**config.mk**
```make
export PLATFORM = ihp-sg13g2
export DESIGN_NAME = llc_scheduler_flat
export DESIGN_NICKNAME = d
export VERILOG_FILES = /design/src/rtl/llc_pkg.sv /design/src/rtl/llc_scheduler_if.sv /design/src/rtl/event_fifo.sv /design/src/rtl/llc_scheduler.sv /design/src/flat_wrapper.sv
export SDC_FILE = /design/constraint.sdc
export NUM_CORES = 1
export LEC_CHECK = 0
export ABC_AREA = 1
export BUFFER_PORTS_ARGS = -buffer_cell sg13g2_buf_1
export CORE_UTILIZATION = 45
export DETAILED_ROUTE_END_ITERATION = 7
export MAX_ROUTING_LAYER = Metal4
export PLACE_DENSITY = 0.65
export SLEW_MARGIN = 30
export SYNTH_ARGS = -nofsm -noshare
export SYNTH_HDL_FRONTEND = slang
export SYNTH_SLANG_ARGS = --single-unit
```
**constraint.sdc**
```tcl
create_clock -name clk -period 2.1 [get_ports clk]
set_clock_uncertainty 0.1 [all_clocks]
set_input_delay 0.105 -clock clk [delete_from_list [all_inputs] [get_ports clk]]
set_output_delay 0.105 -clock clk [all_outputs]
set_load 0.005 [all_outputs]
```
**src/rtl/llc_pkg.sv**
```systemverilog
// Shared types and defaults for the low-level controller: FSM state encoding,
// width defaults and the event-queue counter width helper.
package llc_pkg;
    localparam int DATA_W_DEF = 64;
    localparam int TAG_W_DEF  = 8;

    // Encoding 3'd1 is reserved and never entered.
    typedef enum logic [2:0] {
        ST_IDLE = 3'd0,
        ST_EVAL = 3'd2,
        ST_DONE = 3'd3
    } llc_state_e;

    // The occupancy counter must represent 0..depth inclusive.
    function automatic int cnt_w(input int depth);
        return $clog2(depth) + 1;
    endfunction
endpackage

```
**src/rtl/llc_scheduler_if.sv**
```systemverilog
// Event-in / evaluation-out bundle between the monitor input ports, the
// scheduler and the per-layer datapath.
interface llc_scheduler_if
    import llc_pkg::*;
#(
    parameter int DATA_W     = DATA_W_DEF,
    parameter int TAG_W      = TAG_W_DEF,
    parameter int NUM_LAYERS = 3
);
    logic signed [DATA_W-1:0] input_x;
    logic                     new_input;
    logic signed [DATA_W-1:0] eval_x;
    logic [TAG_W-1:0]         eval_tag;
    logic [NUM_LAYERS-1:0]    layer_en;
    logic                     eval_done;

    modport master (
        output input_x, new_input,
        input  eval_x, eval_tag, layer_en, eval_done
    );

    modport slave (
        input  input_x, new_input,
        output eval_x, eval_tag, layer_en, eval_done
    );
endinterface

```
**src/rtl/event_fifo.sv**
```systemverilog
// Circular event queue with full/empty status and a sticky drop flag; a push
// into a full queue is accepted only when a pop happens in the same cycle.
module event_fifo
    import llc_pkg::*;
#(
    parameter int DATA_W = DATA_W_DEF,
    parameter int DEPTH  = 4
) (
    input  logic              clk,
    input  logic              rst,
    input  logic              en,
    input  logic              push,
    input  logic              pop,
    input  logic [DATA_W-1:0] din,
    output logic [DATA_W-1:0] dout,
    output logic              push_valid,
    output logic              pop_valid,
    output logic              full,
    output logic              empty,
    output logic              overflow
);
    localparam int PTR_W = $clog2(DEPTH);
    localparam int CNT_W = cnt_w(DEPTH);

    logic [DATA_W-1:0] mem_r [DEPTH];
    logic [PTR_W-1:0]  wr_ptr_r;
    logic [PTR_W-1:0]  rd_ptr_r;
    logic [CNT_W-1:0]  count_r;
    logic              overflow_r;

    assign full       = (count_r == CNT_W'(DEPTH));
    assign empty      = (count_r == {CNT_W{1'b0}});
    assign push_valid = push & (~full | pop);
    assign pop_valid  = pop & ~empty;
    assign dout       = mem_r[rd_ptr_r];
    assign overflow   = overflow_r;

    // Entry storage; slots are only read after being written, so no reset.
    always_ff @(posedge clk) begin
        if (en && push_valid) begin
            mem_r[wr_ptr_r] <= din;
        end
    end

    // Pointers, occupancy count and the sticky drop flag.
    always_ff @(posedge clk or negedge rst) begin
        if (!rst) begin
            wr_ptr_r   <= {PTR_W{1'b0}};
            rd_ptr_r   <= {PTR_W{1'b0}};
            count_r    <= {CNT_W{1'b0}};
            overflow_r <= 1'b0;
        end else if (en) begin
            if (push_valid) begin
                wr_ptr_r <= wr_ptr_r + PTR_W'(1);
            end
            if (pop_valid) begin
                rd_ptr_r <= rd_ptr_r + PTR_W'(1);
            end
            case ({push_valid, pop_valid})
                2'b10:   count_r <= count_r + CNT_W'(1);
                2'b01:   count_r <= count_r - CNT_W'(1);
                default: count_r <= count_r;
            endcase
            if (push && !push_valid) begin
                overflow_r <= 1'b1;
            end
        end
    end
endmodule

```
**src/rtl/llc_scheduler.sv**
```systemverilog
// Pops queued input events one at a time and walks the evaluation layers with a
// one-hot enable, pulsing eval_done after the last layer.
module llc_scheduler
    import llc_pkg::*;
#(
    parameter int DATA_W     = DATA_W_DEF,
    parameter int DEPTH      = 4,
    parameter int NUM_LAYERS = 3,
    parameter int TAG_W      = TAG_W_DEF
) (
    input  logic           clk,
    input  logic           rst,
    input  logic           en,
    llc_scheduler_if.slave bus,
    output logic           busy,
    output logic           q_push,
    output logic           q_push_valid,
    output logic           q_pop,
    output logic           q_pop_valid,
    output logic           q_full,
    output logic           q_empty,
    output logic           q_overflow,
    output logic [2:0]     llc_state
);
    localparam int LIDX_W = (NUM_LAYERS > 1) ? $clog2(NUM_LAYERS) : 1;
    localparam logic [LIDX_W-1:0]     LAST_IDX = LIDX_W'(NUM_LAYERS - 1);
    localparam logic [NUM_LAYERS-1:0] LAYER0   = NUM_LAYERS'(1);

    llc_state_e            state_r;
    logic [LIDX_W-1:0]     layer_idx_r;
    logic [NUM_LAYERS-1:0] layer_en_r;
    logic                  eval_done_r;
    logic                  busy_r;
    logic [DATA_W-1:0]     eval_x_r;
    logic [TAG_W-1:0]      eval_tag_r;
    logic [TAG_W-1:0]      tag_cnt_r;

    logic                  q_push_s;
    logic                  q_pop_s;
    logic                  q_push_valid_s;
    logic                  q_pop_valid_s;
    logic                  q_full_s;
    logic                  q_empty_s;
    logic                  q_overflow_s;
    logic [DATA_W-1:0]     head_s;

    event_fifo #(
        .DATA_W (DATA_W),
        .DEPTH  (DEPTH)
    ) u_fifo (
        .clk        (clk),
        .rst        (rst),
        .en         (en),
        .push       (q_push_s),
        .pop        (q_pop_s),
        .din        (bus.input_x),
        .dout       (head_s),
        .push_valid (q_push_valid_s),
        .pop_valid  (q_pop_valid_s),
        .full       (q_full_s),
        .empty      (q_empty_s),
        .overflow   (q_overflow_s)
    );

    // Queue requests; both are suppressed while the block is frozen.
    always_comb begin
        q_push_s = 1'b0;
        q_pop_s  = 1'b0;
        if (en) begin
            q_push_s = bus.new_input;
            q_pop_s  = ((state_r == ST_IDLE) || (state_r == ST_DONE)) && !q_empty_s;
        end else begin
            q_push_s = 1'b0;
            q_pop_s  = 1'b0;
        end
    end

    // Sequencer: pop, step one layer per cycle, flag completion, repeat.
    always_ff @(posedge clk or negedge rst) begin
        if (!rst) begin
            state_r     <= ST_IDLE;
            layer_idx_r <= {LIDX_W{1'b0}};
            layer_en_r  <= {NUM_LAYERS{1'b0}};
            eval_done_r <= 1'b0;
            busy_r      <= 1'b0;
            eval_x_r    <= {DATA_W{1'b0}};
            eval_tag_r  <= {TAG_W{1'b0}};
            tag_cnt_r   <= {TAG_W{1'b0}};
        end else if (en) begin
            case (state_r)
                ST_IDLE, ST_DONE: begin
                    if (q_pop_valid_s) begin
                        state_r     <= ST_EVAL;
                        eval_x_r    <= head_s;
                        eval_tag_r  <= tag_cnt_r;
                        tag_cnt_r   <= tag_cnt_r + TAG_W'(1);
                        layer_idx_r <= {LIDX_W{1'b0}};
                        layer_en_r  <= LAYER0;
                        eval_done_r <= 1'b0;
                        busy_r      <= 1'b1;
                    end else begin
                        state_r     <= ST_IDLE;
                        layer_en_r  <= {NUM_LAYERS{1'b0}};
                        eval_done_r <= 1'b0;
                        busy_r      <= 1'b0;
                    end
                end
                ST_EVAL: begin
                    busy_r <= 1'b1;
                    if (layer_idx_r == LAST_IDX) begin
                        state_r     <= ST_DONE;
                        layer_en_r  <= {NUM_LAYERS{1'b0}};
                        eval_done_r <= 1'b1;
                    end else begin
                        layer_idx_r <= layer_idx_r + LIDX_W'(1);
                        layer_en_r  <= layer_en_r << 1'b1;
                        eval_done_r <= 1'b0;
                    end
                end
                default: begin
                    state_r     <= ST_IDLE;
                    layer_en_r  <= {NUM_LAYERS{1'b0}};
                    eval_done_r <= 1'b0;
                    busy_r      <= 1'b0;
                end
            endcase
        end
    end

    assign bus.eval_x    = eval_x_r;
    assign bus.eval_tag  = eval_tag_r;
    assign bus.layer_en  = layer_en_r;
    assign bus.eval_done = eval_done_r;
    assign busy          = busy_r;
    assign llc_state     = state_r;
    assign q_push        = q_push_s;
    assign q_push_valid  = q_push_valid_s;
    assign q_pop         = q_pop_s;
    assign q_pop_valid   = q_pop_valid_s;
    assign q_full        = q_full_s;
    assign q_empty       = q_empty_s;
    assign q_overflow    = q_overflow_s;
endmodule

```
**src/flat_wrapper.sv**
```systemverilog
// flat-port wrapper written by rule: the top's interface ports become plain ports
module llc_scheduler_flat import llc_pkg::*;
#(
    parameter int DATA_W     = DATA_W_DEF,
    parameter int DEPTH      = 4,
    parameter int NUM_LAYERS = 3,
    parameter int TAG_W      = TAG_W_DEF
)
  (clk, rst, en, busy, q_push, q_push_valid, q_pop, q_pop_valid, q_full, q_empty, q_overflow, llc_state, bus_input_x, bus_new_input, bus_eval_x, bus_eval_tag, bus_layer_en, bus_eval_done);
  llc_scheduler_if #(.DATA_W(DATA_W), .TAG_W(TAG_W), .NUM_LAYERS(NUM_LAYERS)) bus_i ();
  input  logic clk;
  input  logic rst;
  input  logic en;
  output logic busy;
  output logic q_push;
  output logic q_push_valid;
  output logic q_pop;
  output logic q_pop_valid;
  output logic q_full;
  output logic q_empty;
  output logic q_overflow;
  output logic [2:0] llc_state;
  input wire logic [$bits(bus_i.input_x)-1:0] bus_input_x;
  input wire logic [$bits(bus_i.new_input)-1:0] bus_new_input;
  output wire logic [$bits(bus_i.eval_x)-1:0] bus_eval_x;
  output wire logic [$bits(bus_i.eval_tag)-1:0] bus_eval_tag;
  output wire logic [$bits(bus_i.layer_en)-1:0] bus_layer_en;
  output wire logic [$bits(bus_i.eval_done)-1:0] bus_eval_done;
  assign bus_i.input_x = bus_input_x;
  assign bus_i.new_input = bus_new_input;
  assign bus_eval_x = bus_i.eval_x;
  assign bus_eval_tag = bus_i.eval_tag;
  assign bus_layer_en = bus_i.layer_en;
  assign bus_eval_done = bus_i.eval_done;
  llc_scheduler #(.DATA_W(DATA_W), .DEPTH(DEPTH), .NUM_LAYERS(NUM_LAYERS), .TAG_W(TAG_W)) u_core (.clk(clk), .rst(rst), .en(en), .bus(bus_i), .busy(busy), .q_push(q_push), .q_push_valid(q_push_valid), .q_pop(q_pop), .q_pop_valid(q_pop_valid), .q_full(q_full), .q_empty(q_empty), .q_overflow(q_overflow), .llc_state(llc_state));
endmodule
```
After elaboration in Yosys (flattened, before gate mapping) --
Memory sizes are Yosys's and may differ from the RTL's. A register that Yosys moved wholly into a read port is not among the register bits. Cells that the tools add are included.
Cells by class: reductions and logical operators 19, add/sub/neg operators 6, equality and inequality tests 9, bitwise logic cells 5, muxes and demuxes 18
Operators with widths (count):
- $pmux 3 s2 | 3
- $reduce_and 2->1 | 5
- $add 8x1->8 const B | 1
- $mux 1 | 8
- $add 2x1->2 const B | 3
- $eq 3x2->1 const B | 2
- $logic_not 3->1 | 2
- $mux 2 | 3
- $mux 3 | 2
- $eq 2x2->1 const B | 2
- $ne 2x2->1 const B | 2
- $pmux 2 s2 | 1
- $reduce_and 4->1 | 1
- $reduce_bool 2->1 | 2
- $add 3x1->3 const B | 1
- $eq 3x3->1 const B | 1
- $logic_and 1x1->1 | 3
- $logic_not 1->1 | 3
- $reduce_and 3->1 | 1
- $sub 3x1->3 const B | 1
- $and 1x1->1 | 2
- $eq 2x1->1 const B | 1
- $ne 2x1->1 const B | 1
- $not 1->1 | 2
- other kinds (4) | 4
Word-level totals: register bits after elaboration 34, bits in writable memories 256, input bits 68, memories 1
Memory list:
- u_core.u_fifo.mem_r | words 4, width 64, read ports 1, clocked after memory_dff 1, write ports 1, line event_fifo.sv:25 | logic [DATA_W-1:0] mem_r [DEPTH];

Logic depth before layout (Yosys ltp) --
Gate-level depths: netlist (run 1).
depth after elaboration 9, gate-level depth with buffers 10, depth with buffers taken out 8

Cells and area by module --
From an unflattened synthesis (run 1), not the netlist that was laid out.
Unflattened totals: cells, all modules 1560, area total of the unflattened synthesis 30094.8 µm²
By module, submodules not included:
- event_fifo | cells an instance 1314, area each 23702.7 µm², times used 1
- llc_scheduler | cells an instance 246, area each 6392.1 µm², times used 1

Worst setup path before layout (run 1) --
No wires, ideal clock.
kind reg-to-reg, start reg u_core.state_r[1], in the netlist u_core.llc_state[1], end mem u_core.u_fifo.mem_r[1][0] in the netlist's numbering, clock period less this slack 1.194 ns, data arrival time 0.968 ns, path slack 0.906 ns, path buffers 2, stages on the path, launching flop included 8, path through dfrbpq_1 > xnor2_1 > o21ai_1 > nor2b_2 > nand2_2 > buf_16 > buf_16 > o21ai_1
Between the ends: cells in the longest elaborated chain, start to end 9, elaborated cells between the ends (all ways) 10, those cells by class eq/ne (1); mux (3); bitwise (2); reduce/logical (4)
RTL lines:
- start, declared | line llc_scheduler.sv:29 | llc_state_e state_r;
- start signal, assigned | line llc_scheduler.sv:81 | state_r <= ST_IDLE;
- start signal, assigned | line llc_scheduler.sv:93 | state_r <= ST_EVAL;
- start signal, assigned | line llc_scheduler.sv:102 | state_r <= ST_IDLE;
- $eq 3x2->1 / $logic_not 3->1 (equally long branches) | line llc_scheduler.sv:71 | q_pop_s = ((state_r == ST_IDLE) || (state_r == ST_DONE)) && !q_empty_s;
- $logic_or 1x1->1 (*) | line llc_scheduler.sv:71
- $logic_and 1x1->1 (*) | line llc_scheduler.sv:71
- $mux 1 (*) | line llc_scheduler.sv:69 | if (en) begin
- $or 1x1->1 (*) | line event_fifo.sv:33 | assign push_valid = push & (~full | pop);
- $and 1x1->1 (*) | line event_fifo.sv:33
- $logic_and 1x1->1 (*) | line event_fifo.sv:40 | if (en && push_valid) begin
- $mux 1 (*) | line event_fifo.sv:40
- $mux 1 (not written as such) (*) | line event_fifo.sv:41 | mem_r[wr_ptr_r] <= din;
- end, declared | line event_fifo.sv:25
Every way passes the cells marked *; elsewhere a longest branch is shown, timed or not.

Worst setup path in the final report (run 1) --
start in en, end mem u_core.u_fifo.mem_r[3][16] in the netlist's numbering
Between the ends: cells in the longest elaborated chain, start to end 6, elaborated cells between the ends (all ways) 7, those cells by class mux (4); bitwise (2); reduce/logical (1)
RTL lines:
- start, declared | line flat_wrapper.sv:13 | input logic en;
- $mux 1 | line llc_scheduler.sv:69
- $or 1x1->1 | line event_fifo.sv:33
- $and 1x1->1 | line event_fifo.sv:33
- $logic_and 1x1->1 (*) | line event_fifo.sv:40
- $mux 1 (*) | line event_fifo.sv:40
- $mux 1 (not written as such) (*) | line event_fifo.sv:41
Marks and branches as above.

==> impl_metrics.tcl, run 1 <==
set metrics [dict create \
    initial_core_util 0.459 \
    synth_area_leader_cell "dfrbpq_1" \
    synth_commonest_cells "o21ai_1, dfrbpq_1, nand2_1" \
    cp_top_family "buffers and inverters" \
    route.antenna.remaining_nets 0 \
    die_h_um 293 \
    postSynthRegisterBits 353 \
    power.share.switching 0.250 \
    postCtsHoldBufs 67 \
    die_area_um2 85800 \
    synth-main-ff-cell "dfrbpq_1" \
    synth_seq_area_share 0.578 \
    synth.top_cell.area_share 0.578 \
    cts-root-to-sink-buffers 3 \
    ir_worst_vdd_v 0.0257 \
    wire_length_of_the_first_global_routing_pass_mm 83.6 \
    end_kind "flop" \
    final-setup-viol-count 0 \
    cts.repair_timing.setup_buffer_count 0 \
    antennaDiodeCount 0 \
    fin_worst_hold_slack_ns 0.0553 \
    drv.max_cap_violation_count 0 \
    unique_cell_type_count_in_the_yosys_netlist 26 \
    yosysWarningCount 1 \
    port-buffer-count 153 \
    clkTransAtPathRegs_ns 0.03 \
    routed_wirelength_mm 52.2 \
    cts_tree "done" \
    worst_setup_path_start_kind "input port" \
    routed-via-count 12050 \
    largest_net_degree_at_the_start_of_global_routing 9 \
    tapCellCount 0 \
    groute.usage.overall 0.110 \
    timing.rr.start "u_core.u_fifo.count_r[0]" \
    antenna_violations_before_repair 0 \
    timing.critical_path.cells "dlygate4sd3_1, buf_1, nand2_1, dlygate4sd3_1, inv_2, o21ai_1, nor2b_2, nand2_2, buf_2, buf_1, o21ai_1" \
    clock_sinks 353 \
    fp.coreArea_um2 65200 \
    timing.critical_path.arrival_ns 2.06 \
    hold_class "in2async" \
    overflow 0 \
    placement_rows 67 \
    cts-buffers-inserted 54 \
    cellPowerDensity_nw_per_um2 745 \
    die-width_um 293 \
    clk-insertion-delay-late_ns 0.32 \
    slew_violations 0 \
    cellInternalPower_mw 20.0 \
    finalNetCount 2287 \
    viasPerCell 5.42 \
    combinationalPowerShare 0.241 \
    critical_path_class "in2reg" \
    dpl-instance-area_um2 32200 \
    syn_to_final_growth_pct 19.3 \
    timing.max_slew.rel_slack 0.893 \
    layout.cell_area.non_filler_um2 35700 \
    timing_hold_violations_final 0 \
    p_leak_nw 2080 \
    gp_congestion 0.595 \
    wl_per_cell_um 23.5 \
    worst-path-max-fanout 8 \
    setup_total_negative_slack_ns 0 \
    drt-initial-drc-count 443 \
    post-synth-top-count-cell "o21ai_1" \
    worstMarginPinSlew_ns 0.267 \
    status "finished, final reports clean" \
    switchingPower_mw 6.64 \
    grt_setup_unrepaired "no" \
    crit_path_max_incr_delay_ns 0.42 \
    clk_root_buffer_cell "buf_8" \
    worstSetupStartpoint "en" \
    dpl_hpwl_mm 40.2 \
    number_of_max_fanout_violations_in_the_final_report 0 \
    seq_power_share 0.547 \
    depth_of_the_cts_h_tree 3 \
    ios 155 \
    detail_route.drc_violations 0 \
    yosys-top-cells-area "dfrbpq_1, o21ai_1, nand2_2, mux2_1, nand2_1" \
    final_period_minus_worst_setup_slack_ns 1.98 \
    crit_required_ns 2.18 \
    postCtsResizedCells 0 \
    grt_pass1_vias 12759 \
    syn_area_per_cell_um2 18.7 \
    final.period_utilization 0.942 \
    critPathBufInv 6 \
    worst_path_max_delay_cell "dlygate4sd3_1" \
    dr.pass1.iters 4 \
    synthesis.instances 1599 \
    clock.fmax_mhz 505 \
    post_route_cells_drive_above_1_share 0.0941 \
    area_of_the_mapped_netlist_um2 29900 \
    fraction_of_power_consumed_by_the_clock_network 0.212 \
]
metrics by stage:
| stage | util | setup slack [ns] | power (mW) | std cells |
|---|---|---|---|---|
| after floorplan | - | 0.906 | 19.2 | 1854 |
| after global placement | 0.493 | 0.506 | 20.8 | 2096 |
| after detailed placement | 0.493 | 0.425 | 21.0 | 2096 |
| after CTS | 0.548 | 0.153 | 26.8 | 2222 |
| after global routing | 0.548 | 0.0141 | 28.0 | 2222 |
| final | 0.548 | 0.121 | 26.6 | 2222 |
area by class of cell:
cell class                      instances  area [um^2]
Sequential cell                       353        17300
Inverter                              147          804
Timing Repair Buffer                  421         3830
Fill cell                            3506        29500
Tie cell                              257         1870
Multi-Input combinational cell        985         9450
Clock buffer                           58         2430
Clock inverter                          1         5.44
worst paths after layout:
| kind | to | slack (ns) | cells after the start |
|---|---|---|---|
| min in group clk | u_core.tag_cnt_r[6] | 0.18 | 1 |
| min | u_core.bus.eval_x[59] | 0.06 | 1 |
| max in group asynchronous | u_core.bus.eval_x[17] | 1.32 | 3 |
| min reg2reg | u_core.tag_cnt_r[6] | 0.18 | 1 |
| max reg2reg | u_core.u_fifo.mem_r[3][16] | 0.43 | 9 |
| max | u_core.u_fifo.mem_r[3][16] | 0.12 | 11 |
state kept, by name, summed over array words and instances, names as in the netlist:
| name | cells |
|---|---|
| u_core.u_fifo.wr_ptr_r | 2 |
| u_core.llc_state | 2 |
| u_core.u_fifo.mem_r | 256 |
| u_core.u_fifo.count_r | 3 |
| u_core.bus.eval_tag | 8 |
| u_core.u_fifo.rd_ptr_r | 2 |
| u_core.busy | 1 |
| u_core.bus.eval_x | 64 |
| u_core.bus.eval_done | 1 |
| u_core.layer_idx_r | 2 |
| u_core.tag_cnt_r | 8 |
| u_core.u_fifo.overflow | 1 |
| u_core.bus.layer_en | 3 |
cells in the final DEF (no fill, tap or decap):
cell	synthesis	routed
buf_8	29	14
nand2_2	117	117
nor2_1	70	70
tielo	1	1
nand3_1	4	4
nand4_1	3	3
buf_1	38	325
dlygate4sd3_1	0	67
and2_1	1	1
nor2b_2	1	1
o21ai_1	456	456
buf_4	9	8
buf_2	10	16
xor2_1	5	5
mux2_1	70	70
nor2b_1	2	2
xnor2_1	10	10
a21oi_1	69	69
inv_1	145	146
dfrbpq_1	353	353
a21o_1	3	3
inv_2	2	2
tiehi	1	256
nor2_2	2	2
nand2b_1	2	2
buf_16	26	49
nand2_1	170	170
logic make-up after synthesis:
kind of cell,Yosys count,synth area share
flops,353,0.578
buf+inv,259,0.106
mux,70,0.0424
other cells,2,0.000485
xor+xnor,15,0.00728
simple gates,372,0.106
compound gates,528,0.160
routing by layer:
metal / wire (um) / up-vias / track usage / share of wire
Metal1: - / 6532 / - / -
Metal2: 28000 / 5405 / 0.194 / 0.54
Metal3: 23600 / 113 / 0.132 / 0.45
Metal4: 606 / 0 / 0.000200 / 0.012
Metal5: 0 / - / - / 0
power groups by stage:
stage / logic, mW / registers (mW) / clock network, mW
2_1_floorplan: 4.84 / 14.3 / 0
3_3_place_gp: 6.23 / 14.6 / 0
3_5_place_dp: 6.38 / 14.6 / 0
4_1_cts: 6.49 / 14.6 / 5.68
5_1_grt: 7.27 / 14.8 / 5.94
6_report: 6.41 / 14.6 / 5.62
Power figures use the tool's default switching activity.
==> run 2, diff against run 1 <==
--- a/config.mk
+++ b/config.mk
@@ -5,12 +5,11 @@
 export SDC_FILE = /design/constraint.sdc
 export NUM_CORES = 1
 export LEC_CHECK = 0
-export ABC_AREA = 1
 export BUFFER_PORTS_ARGS = -buffer_cell sg13g2_buf_1
 export CORE_UTILIZATION = 45
 export DETAILED_ROUTE_END_ITERATION = 7
 export MAX_ROUTING_LAYER = Metal4
-export PLACE_DENSITY = 0.65
+export PLACE_DENSITY = 0.66
 export SLEW_MARGIN = 30
 export SYNTH_ARGS = -nofsm -noshare
 export SYNTH_HDL_FRONTEND = slang
==> run 2 against run 1 <==
Against the previous run:
- clock power barely moved
- synthesized cell count fell by 43%
- worst setup slack improved by 0.22 ns
- design area fell by 4.7%
- sequential share of layout area rose by 2.4 points
- critical endpoint is now q_pop
- largest power group unchanged
==> impl_metrics.tcl, run 2 <==
set metrics [dict create \
    status "finished, final reports clean" \
    cts_tree "done" \
    dr.pass1.iters 4 \
    syn_area_per_cell_um2 30.7 \
    dpl-instance-area_um2 30400 \
    cts-root-to-sink-buffers 3 \
    route.antenna.remaining_nets 0 \
    syn_to_final_growth_pct 22.4 \
    clk-insertion-delay-late_ns 0.32 \
    finalNetCount 1546 \
    timing_hold_violations_final 0 \
    synth.top_cell.area_share 0.623 \
    routed_wirelength_mm 45.1 \
    area_of_the_mapped_netlist_um2 27800 \
    timing.max_slew.rel_slack 0.822 \
    die-width_um 283 \
    tapCellCount 0 \
    hold_class "in2async" \
    overflow 0 \
    die_area_um2 80300 \
    synth-main-ff-cell "dfrbpq_1" \
    dpl_hpwl_mm 33.7 \
    worstMarginPinSlew_ns 0.447 \
    timing.critical_path.arrival_ns 1.55 \
    post-synth-top-count-cell "dfrbpq_1" \
    setup_total_negative_slack_ns 0 \
    wl_per_cell_um 30.4 \
    yosys-top-cells-area "dfrbpq_1, mux2_1, mux4_1, buf_8, buf_16" \
    placement.setup.worst_slack_ns 0.443 \
    layout.cell_area.non_filler_um2 34000 \
    worst_setup_path_start_kind "flop" \
    cts-buffers-inserted 54 \
    largest_register_ff_count 256 \
    number_of_max_fanout_violations_in_the_final_report 0 \
    final_common_cell "dfrbpq_1" \
    detail_route.drc_violations 0 \
    die_h_um 283 \
    port-buffer-count 153 \
    yosysWarningCount 1 \
    critical_path_class "reg2out" \
    registers.top_by_ff_count "u_core.u_fifo.mem_r" \
    gp_congestion 0.592 \
    largest_net_degree_at_the_start_of_global_routing 9 \
    final_cell_mix "dfrbpq_1, mux2_1, tiehi" \
    depth_of_the_cts_h_tree 3 \
    cts.repair_timing.setup_buffer_count 0 \
    clkTransAtPathRegs_ns 0.03 \
    slew_violations 0 \
    antennaDiodeCount 0 \
    cellPowerDensity_nw_per_um2 771 \
    synth_seq_area_share 0.623 \
    setup_ws_ns 0.340 \
    unique_cell_type_count_in_the_yosys_netlist 33 \
    crit_required_ns 1.89 \
    synth_area_leader_cell "dfrbpq_1" \
    post_route_cells_drive_above_1_share 0.0668 \
    fp.coreArea_um2 61000 \
    final_period_minus_worst_setup_slack_ns 1.76 \
    grt_pass1_vias 9586 \
    antenna_violations_before_repair 0 \
    final.period_utilization 0.838 \
    drt-initial-drc-count 296 \
    drv.max_cap_violation_count 0 \
    clock.fmax_mhz 568 \
    groute.usage.overall 0.101 \
    end_kind "output pin" \
    clock_sinks 353 \
    ir_worst_vdd_v 0.00813 \
    n_fill_cell 2998 \
    viasPerCell 5.67 \
    routed-via-count 8399 \
    clk_root_buffer_cell "buf_8" \
    postSynthRegisterBits 353 \
    synthesis.instances 906 \
    synth_commonest_cells "dfrbpq_1, mux2_1, mux4_1" \
    ios 155 \
    grt_setup_unrepaired "no" \
    worst-path-max-fanout 8 \
    wire_length_of_the_first_global_routing_pass_mm 69.4 \
    p_leak_nw 1950 \
    final-setup-viol-count 0 \
    placement_rows 65 \
    initial_core_util 0.456 \
]
run 2: cell count changes in the layout (fill, tap and decap cells not counted), moves of 61 or more:
cell / previous run / this run
nand2_1: 170 / 7
inv_1: 146 / 15
mux2_1: 70 / 323
nor2_1: 70 / 9
nand2_2: 117 / 0
mux4_1: 0 / 64
a21oi_1: 69 / 4
buf_1: 325 / 224
o21ai_1: 456 / 10
run 2: cell type report:
class                      instances  area, um^2  area share
inverter                          16        94.3     0.00278
timing repair buffer             323        3080      0.0905
sequential                       353       17300       0.509
multi-input combinational        473        9230       0.271
tie                              257        1870      0.0549
clock buffer                      58        2430      0.0716
clock inverter                     1        5.44    0.000160
run 2: logic make-up after synthesis:
logic type / Yosys count / share of synthesized area
XOR/XNOR: 14 / 0.00732
buffers and inverters: 78 / 0.0446
AND/OR/NAND/NOR: 49 / 0.0165
flip-flops: 353 / 0.623
other: 2 / 0.000523
multiplexers: 391 / 0.302
AO/OA/AOI/OAI: 19 / 0.00679
run 2: routing by layer:
metal   track usage  wire [um]  up-vias
Metal1            -          -     4580
Metal2        0.175      24000     3762
Metal3        0.123      20700       57
Metal4            0        309        0
Metal5            -          0        -
run 2: worst paths after layout:
check	start	to	slack, ns	cells past startpoint
worst max-delay path	u_core.llc_state[0]	q_pop	0.34	7
worst min-delay path	rst	u_core.bus.eval_tag[3]	0.03	1
worst max register to register	u_core.llc_state[0]	u_core.u_fifo.count_r[1]	0.39	7
worst min register to register	u_core.tag_cnt_r[7]	u_core.tag_cnt_r[7]	0.18	1
max in group asynchronous	rst	u_core.bus.eval_x[21]	1.38	3
min in group clk	u_core.tag_cnt_r[7]	u_core.tag_cnt_r[7]	0.18	1
run 2: through the flow:
stage               power [mW]  hold slack (ns)  utilization  instances
floorplan                 19.1            0.102            -       1161
CTS                       26.4           0.0455        0.558       1481
global placement          20.5            0.175        0.499       1354
detailed placement        20.7            0.172        0.499       1354
global route              27.3           0.0617        0.558       1481
finish                    26.2           0.0338        0.558       1481
run 2: repair_timing:
item,in CTS,in global routing
gates resized for setup,0,0
hold buffers,68,0
hold endpoints to repair,258,0
run 2: critical path, stage by stage (launching register included):
cell and delay [ns]:
dfrbpq_1 0.24, xor2_1 0.12, buf_1 0.16, or3_2 0.27, inv_4 0.09, buf_8 0.11
buf_2 0.15, buf_1 0.11
run 2: power breakdown:
group	internal, mW	switching, mW
registers	13.6	1.12
logic	3.83	2.04
clock network	3.69	1.95
total	21.1	5.11
==> run 3, diff against run 2 <==
==> constraint.sdc (replaced) <==
create_clock -name clk -period 1.7 [get_ports clk]
set_clock_uncertainty 0.1 [all_clocks]
set_input_delay 0.085 -clock clk [delete_from_list [all_inputs] [get_ports clk]]
set_output_delay 0.085 -clock clk [all_outputs]
set_load 0.005 [all_outputs]
==> run 3 against run 2 <==
Against the previous run:
- hold slack better by 0.093 ns
- worst setup slack worse by 0.22 ns
- non-clock buffer count is 11 higher
- sequential power is 24% higher
- sequential share of layout area is 0.51 points lower
- via count is 0.89% higher
- power is 24% higher
- first-iteration DRC count is 11% lower
- critical path type unchanged
- critical endpoint unchanged
- largest power group unchanged
==> impl_metrics.tcl, run 3 (synthesized netlist as in run 2, its figures left out) <==
set metrics [dict create \
    critical_path_class "reg2out" \
    wire_length_of_the_first_global_routing_pass_mm 70.4 \
    report.power.total_mw 32.6 \
    slew_violations 0 \
    die-width_um 283 \
    gp_congestion 0.598 \
    clk_root_buffer_cell "buf_8" \
    final_period_minus_worst_setup_slack_ns 1.58 \
    area.sequential_um2 17300 \
    clkTransAtPathRegs_ns 0.03 \
    routed_wirelength_mm 45.6 \
    crit_required_ns 1.51 \
    clock.fmax_mhz 635 \
    tapCellCount 0 \
    post_route_cells_drive_above_1_share 0.0871 \
    placement_rows 65 \
    port-buffer-count 153 \
    groute.usage.overall 0.102 \
    clock_sinks 353 \
    finalNetCount 1557 \
    p_leak_nw 1950 \
    cts-buffers-inserted 54 \
    timing.max_slew.rel_slack 0.866 \
    cts_tree "done" \
    routed-via-count 8474 \
    clk-insertion-delay-late_ns 0.32 \
    die_h_um 283 \
    final.period_utilization 0.927 \
    overflow 0 \
    registers.top_by_ff_count "u_core.u_fifo.mem_r" \
    timing.critical_path.arrival_ns 1.39 \
    layout.cell_area.non_filler_um2 34300 \
    n_fill_cell 2954 \
    worst_setup_path_start_kind "flop" \
    largest_net_degree_at_the_start_of_global_routing 9 \
    viasPerCell 5.68 \
    hold_class "in2async" \
    depth_of_the_cts_h_tree 3 \
    final_cell_mix "dfrbpq_1, mux2_1, tiehi" \
    ios 155 \
    ir_worst_vdd_v 0.0103 \
    grt_pass1_vias 9733 \
    die_area_um2 80300 \
    wl_per_cell_um 30.6 \
    syn_to_final_growth_pct 23.7 \
    multi_input_area_um2 9230 \
    final_common_cell "dfrbpq_1" \
    dpl_hpwl_mm 34.4 \
    cellPowerDensity_nw_per_um2 948 \
    largest_register_ff_count 256 \
    dr.pass1.iters 4 \
    antennaDiodeCount 0 \
    route.antenna.remaining_nets 0 \
    dpl-instance-area_um2 30700 \
    fp.coreArea_um2 61000 \
    worst-path-max-fanout 8 \
    drv.max_cap_violation_count 0 \
    cts-root-to-sink-buffers 3 \
    number_of_max_fanout_violations_in_the_final_report 0 \
    antenna_violations_before_repair 0 \
    reg2reg_depth 7 \
    drt-initial-drc-count 264 \
    timing_hold_violations_final 0 \
    initial_core_util 0.456 \
    final-setup-viol-count 0 \
    detail_route.drc_violations 0 \
    status "finished, final reports clean" \
    worstMarginPinSlew_ns 0.337 \
    end_kind "output pin" \
]
run 3: routing by layer:
layer,track usage,wire (um)
Metal5,-,0
Metal3,0.121,20500
Metal4,0,237
Metal2,0.179,24900
run 3: power breakdown:
part	total [mW]	internal, mW	switching [mW]
logic	7.42	4.88	2.55
registers	18.2	16.8	1.40
clock network	6.98	4.55	2.42
total	32.6	26.2	6.37
run 3: metrics by stage:
stage | utilization | instances | setup TNS, ns | setup slack (ns) | hold WS [ns]
after floorplan | - | 1161 | 0 | 0.323 | 0.0820
after global placement | 0.504 | 1360 | 0 | 0.112 | 0.174
after detailed placement | 0.504 | 1360 | 0 | 0.0815 | 0.180
after CTS | 0.563 | 1488 | 0 | 0.0121 | 0.122
after global routing | 0.563 | 1492 | -0.00478 | -0.00478 | 0.108
final | 0.563 | 1492 | 0 | 0.124 | 0.127
run 3: path summary, 6_finish.rpt:
| path | start | to | slack, ns |
|---|---|---|---|
| worst max-delay path | u_core.llc_state[0] | q_pop | 0.12 |
| min in group clk | u_core.bus.eval_tag[3] | u_core.bus.eval_tag[3] | 0.19 |
| worst min-delay path | rst | u_core.bus.eval_done | 0.13 |
| worst min register to register | u_core.bus.eval_tag[3] | u_core.bus.eval_tag[3] | 0.19 |
| max in group asynchronous | rst | u_core.bus.eval_x[60] | 0.87 |
| worst max register to register | u_core.llc_state[0] | u_core.u_fifo.count_r[1] | 0.18 |
run 3: area by class of cell:
type | instances | area share
sequential | 353 | 0.504
multi-input combinational | 473 | 0.269
timing repair buffer | 334 | 0.0996
clock buffer | 58 | 0.0709
tie | 257 | 0.0543
inverter | 16 | 0.00275
clock inverter | 1 | 0.000158
run 3: worst max-delay path, cell delays in order, from the launching register on:
cell	delay [ns]
dfrbpq_2	0.21
xor2_1	0.13
buf_2	0.13
or3_2	0.22
inv_4	0.08
buf_8	0.10
buf_2	0.11
buf_1	0.09
run 3: repair_timing:
action / 4_1_cts / 5_1_grt
hold endpoints to repair: 258 / 0
setup buffers: 1 / 4
resized for setup: 2 / 4
setup endpoints to repair: 1 / 50
hold buffers: 68 / 0
pin swaps: 1 / 1
